<file path="config.mk">
export PLATFORM = ihp-sg13g2
export DESIGN_NAME = rgb2ycc_pipe_flat
export DESIGN_NICKNAME = d
export VERILOG_FILES = /design/src/rtl/rgb2ycc_pkg.sv /design/src/rtl/rgb2ycc_if.sv /design/src/rtl/rgb2ycc_fifo.sv /design/src/rtl/rgb2ycc_pipe.sv /design/src/flat_wrapper.sv
export SDC_FILE = /design/constraint.sdc
export NUM_CORES = 1
export LEC_CHECK = 0
export BUFFER_PORTS_ARGS = -buffer_cell sg13g2_buf_2
export CAP_MARGIN = 20
export CELL_PAD_IN_SITES_DETAIL_PLACEMENT = 1
export CELL_PAD_IN_SITES_GLOBAL_PLACEMENT = 1
export CORE_MARGIN = 25
export CORE_UTILIZATION = 45
export DETAILED_ROUTE_END_ITERATION = 8
export PLACE_DENSITY_LB_ADDON = 0.25
export SYNTH_ARGS = -nofsm -noshare
export SYNTH_HDL_FRONTEND = slang
export SYNTH_SLANG_ARGS = --single-unit
</file>
<file path="constraint.sdc">
create_clock -name clk -period 3.5 [get_ports clk]
set_input_delay 0.35 -clock clk [delete_from_list [all_inputs] [get_ports clk]]
set_output_delay 0.35 -clock clk [all_outputs]
set_load 0.1 [all_outputs]
</file>
<file path="src/rtl/rgb2ycc_pkg.sv">
// rgb2ycc_pkg: shared constants for the RGB -> YCbCr converter.
// Coefficients are signed 9-bit values with 8 fraction bits (scale 256),
// indexed [mode][channel][component] with channel 0/1/2 = Y/Cb/Cr and
// component 0/1/2 = R/G/B.
package rgb2ycc_pkg;

    typedef enum logic {
        MODE_601 = 1'b0,
        MODE_709 = 1'b1
    } mode_e;

    localparam int FRAC   = 8;
    localparam int ROUND  = 128;
    localparam int COEF_W = 9;

    localparam logic signed [COEF_W-1:0] COEF [2][3][3] = '{
        // BT.601 full range
        '{
            '{ 9'sd77,  9'sd150,  9'sd29  },
            '{-9'sd43, -9'sd85,   9'sd128 },
            '{ 9'sd128, -9'sd107, -9'sd21 }
        },
        // BT.709 full range
        '{
            '{ 9'sd54,  9'sd183,  9'sd19  },
            '{-9'sd29, -9'sd99,   9'sd128 },
            '{ 9'sd128, -9'sd116, -9'sd12 }
        }
    };

endpackage

</file>
<file path="src/rtl/rgb2ycc_if.sv">
// rgb2ycc_if: pixel-in / pixel-out valid-ready bundle for rgb2ycc_pipe.
// The master side is the pixel source and the downstream sink; the slave
// side is the converter itself.
interface rgb2ycc_if #(
    parameter int CW = 8
);
    logic            rgb__valid;
    logic            rgb__ready;
    logic [3*CW-1:0] rgb;
    logic            mode;
    logic            ycc__valid;
    logic            ycc__ready;
    logic [3*CW-1:0] ycc;

    modport master (
        output rgb__valid,
        output rgb,
        output mode,
        output ycc__ready,
        input  rgb__ready,
        input  ycc__valid,
        input  ycc
    );

    modport slave (
        input  rgb__valid,
        input  rgb,
        input  mode,
        input  ycc__ready,
        output rgb__ready,
        output ycc__valid,
        output ycc
    );

endinterface

</file>
<file path="src/rtl/rgb2ycc_fifo.sv">
// rgb2ycc_fifo: 4-entry output FIFO with registered full/empty flags.
// A push while full is only taken when a pop happens in the same cycle;
// the 2-bit pointers wrap naturally modulo 4.
module rgb2ycc_fifo #(
    parameter int W = 24
) (
    input  logic         clk,
    input  logic         rst,
    input  logic         push,
    input  logic [W-1:0] wdata,
    input  logic         pop,
    output logic [W-1:0] rdata,
    output logic         full,
    output logic         empty
);
    localparam int DEPTH = 4;

    logic [W-1:0] mem [DEPTH];
    logic [1:0]   wr_ptr;
    logic [1:0]   rd_ptr;
    logic [2:0]   count;
    logic [2:0]   count_nxt;
    logic         do_push;
    logic         do_pop;

    assign do_pop  = pop & ~empty;
    assign do_push = push & (~full | do_pop);
    assign rdata   = mem[rd_ptr];

    // Occupancy after this cycle's push/pop, used to register the flags.
    always_comb begin
        count_nxt = count;
        case ({do_push, do_pop})
            2'b10:   count_nxt = count + 3'd1;
            2'b01:   count_nxt = count - 3'd1;
            default: count_nxt = count;
        endcase
    end

    // Storage, pointers and flags.
    always_ff @(posedge clk or posedge rst) begin
        if (rst) begin
            wr_ptr <= '0;
            rd_ptr <= '0;
            count  <= '0;
            full   <= 1'b0;
            empty  <= 1'b1;
            for (int i = 0; i < DEPTH; i++) begin
                mem[i] <= '0;
            end
        end else begin
            if (do_push) begin
                mem[wr_ptr] <= wdata;
                wr_ptr      <= wr_ptr + 2'd1;
            end
            if (do_pop) begin
                rd_ptr <= rd_ptr + 2'd1;
            end
            count <= count_nxt;
            full  <= (count_nxt == 3'd4);
            empty <= (count_nxt == 3'd0);
        end
    end

endmodule

</file>
<file path="src/rtl/rgb2ycc_pipe.sv">
// rgb2ycc_pipe: fully pipelined RGB -> YCbCr converter, BT.601 or BT.709
// selected per pixel by the mode bit that travels with the pixel.
// Stage 1 registers the nine products, stage 2 the three rounded sums,
// stage 3 the shifted, offset and clamped components.
// Build macro RGB2YCC_SKID_EN: free-running pipeline feeding a 4-entry
// output FIFO guarded by a credit counter, so rgb__ready is a register
// with no combinational path from ycc__ready. Without it the whole
// pipeline stalls on back-pressure and rgb__ready is combinational.
import rgb2ycc_pkg::*;

module rgb2ycc_pipe #(
    parameter int CW = 8
) (
    input logic      clk,
    input logic      rst,
    rgb2ycc_if.slave bus
);
    localparam int AW = CW + 11;

    logic                 en;
    logic                 accept;
    logic [CW-1:0]        comp_in [3];
    logic signed [AW-1:0] prod_d  [3][3];

    logic                 s1_valid;
    logic signed [AW-1:0] s1_prod [3][3];

    logic                 s2_valid;
    logic signed [AW-1:0] s2_acc  [3];

    logic [CW-1:0]        chan_res [3];
    logic                 s3_valid;
    logic [3*CW-1:0]      s3_data;

    assign accept     = bus.rgb__valid & bus.rgb__ready;
    assign comp_in[0] = bus.rgb[3*CW-1 -: CW];
    assign comp_in[1] = bus.rgb[2*CW-1 -: CW];
    assign comp_in[2] = bus.rgb[CW-1:0];

    // Nine signed products for the incoming pixel using its own mode.
    always_comb begin
        for (int ch = 0; ch < 3; ch++) begin
            for (int c = 0; c < 3; c++) begin
                prod_d[ch][c] = AW'(COEF[bus.mode][ch][c]) * $signed(AW'(comp_in[c]));
            end
        end
    end

    // Stage 1: capture the products of an accepted pixel.
    always_ff @(posedge clk or posedge rst) begin
        if (rst) begin
            s1_valid <= 1'b0;
            for (int ch = 0; ch < 3; ch++) begin
                for (int c = 0; c < 3; c++) begin
                    s1_prod[ch][c] <= '0;
                end
            end
        end else if (en) begin
            s1_valid <= accept;
            s1_prod  <= prod_d;
        end
    end

    // Stage 2: per-channel sum with the rounding constant folded in.
    always_ff @(posedge clk or posedge rst) begin
        if (rst) begin
            s2_valid <= 1'b0;
            for (int ch = 0; ch < 3; ch++) begin
                s2_acc[ch] <= '0;
            end
        end else if (en) begin
            s2_valid <= s1_valid;
            for (int ch = 0; ch < 3; ch++) begin
                s2_acc[ch] <= s1_prod[ch][0] + s1_prod[ch][1] + s1_prod[ch][2] + AW'(ROUND);
            end
        end
    end

    // Arithmetic shift, chroma offset and clamp to the component range.
    for (genvar ch = 0; ch < 3; ch++) begin : g_out
        localparam logic signed [AW-1:0] OFFSET = AW'((ch == 0) ? 0 : (1 << (CW - 1)));

        logic signed [AW-1:0] shifted;
        logic signed [AW-1:0] biased;

        assign shifted      = s2_acc[ch] >>> FRAC;
        assign biased       = shifted + OFFSET;
        assign chan_res[ch] = biased[AW-1]        ? '0 :
                              (|biased[AW-2:CW])  ? '1 :
                              biased[CW-1:0];
    end

    // Stage 3: final packed {Y, Cb, Cr} result.
    always_ff @(posedge clk or posedge rst) begin
        if (rst) begin
            s3_valid <= 1'b0;
            s3_data  <= '0;
        end else if (en) begin
            s3_valid <= s2_valid;
            s3_data  <= {chan_res[0], chan_res[1], chan_res[2]};
        end
    end

`ifdef RGB2YCC_SKID_EN

    logic       fifo_full;
    logic       fifo_empty;
    logic       pop;
    logic [2:0] credit;
    logic [2:0] credit_nxt;
    logic       rdy_q;

    assign en             = 1'b1;
    assign pop            = bus.ycc__ready & ~fifo_empty;
    assign bus.ycc__valid = ~fifo_empty;
    assign bus.rgb__ready = rdy_q & ~rst;

    rgb2ycc_fifo #(
        .W(3*CW)
    ) u_fifo (
        .clk   (clk),
        .rst   (rst),
        .push  (s3_valid),
        .wdata (s3_data),
        .pop   (pop),
        .rdata (bus.ycc),
        .full  (fifo_full),
        .empty (fifo_empty)
    );

    // Outstanding-pixel count: up on accept, down on pop, unchanged on both.
    always_comb begin
        credit_nxt = credit;
        if (accept && !pop) begin
            credit_nxt = credit + 3'd1;
        end else if (!accept && pop) begin
            credit_nxt = credit - 3'd1;
        end
    end

    // Credit register and registered input ready.
    always_ff @(posedge clk or posedge rst) begin
        if (rst) begin
            credit <= '0;
            rdy_q  <= 1'b1;
        end else begin
            credit <= credit_nxt;
            rdy_q  <= (credit_nxt < 3'd4);
        end
    end

    // With at most four pixels outstanding, a full FIFO means the pipeline is empty.
    a_no_overflow : assert property (@(posedge clk) disable iff (rst)
        !(s3_valid && fifo_full && !pop));

`else

    assign en             = ~s3_valid | bus.ycc__ready;
    assign bus.rgb__ready = en & ~rst;
    assign bus.ycc__valid = s3_valid;
    assign bus.ycc        = s3_data;

`endif

endmodule

</file>
<file path="src/flat_wrapper.sv">
// flat-port wrapper written by rule: the top's interface ports become plain ports
module rgb2ycc_pipe_flat 
#(
    parameter int CW = 8
)
  (clk, rst, bus_rgb__valid, bus_rgb, bus_mode, bus_ycc__ready, bus_rgb__ready, bus_ycc__valid, bus_ycc);
  rgb2ycc_if #(.CW(CW)) bus_i ();
  input logic clk;
  input logic rst;
  input wire logic [$bits(bus_i.rgb__valid)-1:0] bus_rgb__valid;
  input wire logic [$bits(bus_i.rgb)-1:0] bus_rgb;
  input wire logic [$bits(bus_i.mode)-1:0] bus_mode;
  input wire logic [$bits(bus_i.ycc__ready)-1:0] bus_ycc__ready;
  output wire logic [$bits(bus_i.rgb__ready)-1:0] bus_rgb__ready;
  output wire logic [$bits(bus_i.ycc__valid)-1:0] bus_ycc__valid;
  output wire logic [$bits(bus_i.ycc)-1:0] bus_ycc;
  assign bus_i.rgb__valid = bus_rgb__valid;
  assign bus_i.rgb = bus_rgb;
  assign bus_i.mode = bus_mode;
  assign bus_i.ycc__ready = bus_ycc__ready;
  assign bus_rgb__ready = bus_i.rgb__ready;
  assign bus_ycc__valid = bus_i.ycc__valid;
  assign bus_ycc = bus_i.ycc;
  rgb2ycc_pipe #(.CW(CW)) u_core (.clk(clk), .rst(rst), .bus(bus_i));
endmodule
</file>
==> results.ini <==
[die]
tap-cell-count = 0
dieHeight_um = 356.4
rows = 80
fp.dieArea_um2 = 127000
io_pins = 55
start_util = 0.4569
core_um2 = 92460
die_w_um = 356.4

[finish]
layout_commonest_cell = o21ai_1
fillCellCount = 7012
fin_cells = 3628
seq_area_um2 = 8720
area_growth_pct = 3.272
antenna_cells = 0
nNetsFinal = 3645
layout.cells.most_common_list = o21ai_1, nand2_1, buf_1
drive_gt1_frac = 0.03804
multi_input_area_um2 = 28770

[clock_tree]
cts_resized = 0
clockBufferDepth = 3
cts_buffers = 49
hold_buffers = 0
cts_tree = built
clk_pin_slew_worst_paths_ns = 0.02
cts_setup_buffers = 0
cts-htree-levels = 5
clk_latency_ns = 0.30
clock_sinks = 178
cts_root_buffer = buf_16

[detailed_routing]
wl_mm = 120.0
dr.pass1.iters = 5
drt_iter0_drc = 2023
vias = 25590
wl_per_cell_um = 33.08
wl_metal2_mm = 58.71
drc = 0
drtAntennaViolNets = 0
wl_metal3_mm = 54.50
via_per_inst = 7.055
metal4WireLength_mm = 6.409

[setup_path]
crit_top_cell = buf_1
slowest_stage = nand3_1
cp-startpoint = bus_rgb[10]
start_kind = primary input
reg2reg_setup_slack_ns = 1.07
required_ns = 3.68
path_class = in -> reg
rr_startpoint = u_core.s1_prod[136]
path_cells = buf_2, buf_1, buf_1, nand3_1, nand2_1, buf_1, nand2_1, a21oi_1, o21ai_1, o21ai_1, nand2b_1, a221oi_1, xnor2_1, or4_1, mux2_1, and4_1
rr_endpoint = u_core.g_out[0].shifted[8]
reg2reg_depth = 11
crit_fanout = 8
worstPathArrival_ns = 3.10
crit_end = u_core.s1_prod[33]
crit_path_end_kind = flop
cp_slowest_stage_delay_ns = 0.26

[hold_path]
hold_path_class = reg -> reg
min_from = u_core.g_out[0].shifted[9]
holdPathStages = 1

[place]
place_inst = 3565
gp_congestion = 0.5563
io_buffers = 54
dp_hpwl_mm = 99.28

[synth]
synth_cell_type_count = 39
yosysWarnings = 1
ys_ff_latch = 178
mappedNetlistArea_um2 = 42250
syn_avg_cell_area_um2 = 11.85
syn-num-nets = 3595
synth_top_area_cell = dfrbpq_1
syn_inst = 3566
synth-main-ff-cell = dfrbpq_1
ys_seq_area_frac = 0.2064
netlist.area_leader.share = 0.2064
synth.area.top_cells = dfrbpq_1, xnor2_1, o21ai_1

[timing]
period_share = 0.8337
worst_slew_pin_slew_ns = 0.5855
finalMaxSlewViolations = 0
skew_ns = 0.01108
fmax_ghz = 0.3427
slew_headroom = 0.7665
final-setup-viol-count = 0
setup_tns_ns = 0
rsz0062_at_grt = no
finalHoldViolCount = 0
min_period_ns = 2.918
drv_fanout = 1

[status]
status = finished, violations left
violations = max-fanout violations

[job]
max_cap_violations = 0

[power]
p_leak_nw = 2886
ir_drop_mv = 7.960
power_density_nw_per_um2 = 317.8

[grt]
grt_max_degree = 17
antenna_found_initial = 0
gr-total-overflow = 0
grt_pass1_wl_mm = 182.1
grt_use_total = 0.1193
grt_pass1_vias = 25630

## state kept, by name, summed over array words and instances (netlist names)
name                   flops
u_core.bus.ycc            24
u_core.bus.ycc__valid      1
u_core.s1_valid            1
u_core.g_out.shifted      33
u_core.s1_prod           118
u_core.s2_valid            1
## critical path, delay by kind of cell
family | cells | cell delay [ns]
AOI/OAI and AO/OA | 4 | 0.64
xor gates and xnor gates | 1 | 0.25
buffers and inverters | 4 | 0.76
muxes | 1 | 0.10
and+or+nand+nor | 6 | 0.99
## final cells by class
cell class / instances / share of cell area
multi-input combinational: 2853 / 0.6594
sequential: 178 / 0.1999
timing repair buffer: 427 / 0.07423
clock buffer: 49 / 0.05094
inverter: 107 / 0.01385
clock inverter: 14 / 0.001747
## power by group
group          total, mW  switching (mW)  internal [mW]
combinational       6.57            4.04           2.53
sequential          4.45           0.541           3.91
clock               2.84           0.797           2.04
## cells by family after synthesis
family,synth area share
AND/OR/NAND/NOR,0.2650
AO/OA/AOI/OAI,0.2484
multiplexers,0.02933
buffers and inverters,0.1127
XOR/XNOR,0.1381
flip-flops,0.2064
## worst min-delay path by stage
stage,to,slack (ns)
floorplan,u_core.g_out[0].shifted[9],0.25
global placement,u_core.g_out[0].shifted[9],0.26
detailed placement,u_core.g_out[0].shifted[9],0.26
CTS,u_core.s1_prod[0],0.26
global route,u_core.s1_valid,0.26
finish,u_core.g_out[0].shifted[9],0.27
## stage by stage
step | hold WS, ns | utilization | power, mW | setup slack, ns | area (um2)
finish | 0.2728 | 0.4719 | 13.86 | 0.5822 | 43630
global route | 0.2640 | 0.4719 | 14.68 | 0.4243 | 43630
CTS | 0.2579 | 0.4719 | 13.86 | 0.6348 | 43630
detailed placement | 0.2631 | 0.4470 | 10.96 | 0.3126 | 41330
global placement | 0.2623 | 0.4470 | 10.64 | 0.4799 | 41330
floorplan | 0.2523 | - | 9.445 | 1.135 | 42250
## synth_stat cells, types with 4 or more instances
| library cell | n |
|---|---|
| a221oi_1 | 90 |
| xor2_1 | 79 |
| buf_4 | 38 |
| and2_1 | 82 |
| buf_1 | 279 |
| nand2_1 | 385 |
| xnor2_1 | 323 |
| buf_8 | 22 |
| and3_1 | 21 |
| nor2_1 | 344 |
| or3_1 | 18 |
| nor3_1 | 81 |
| and4_1 | 4 |
| buf_16 | 7 |
| buf_2 | 82 |
| or2_1 | 66 |
| nand3b_1 | 20 |
| nand2_2 | 5 |
| mux2_1 | 62 |
| a21oi_1 | 297 |
| a21o_1 | 74 |
| a22oi_1 | 109 |
| nor2b_1 | 74 |
| inv_1 | 102 |
| nand4_1 | 20 |
| nor4_1 | 21 |
| nand3_1 | 92 |
| dfrbpq_1 | 178 |
| or4_1 | 8 |
| o21ai_1 | 482 |
| nand2b_1 | 84 |
## routing by layer
layer,global-route usage,share of wire
Metal2,0.2858,0.49
Metal3,0.1948,0.45
Metal5,0.0002947,0.0032
Metal4,0.005468,0.053
Power figures use the tool's default switching activity.
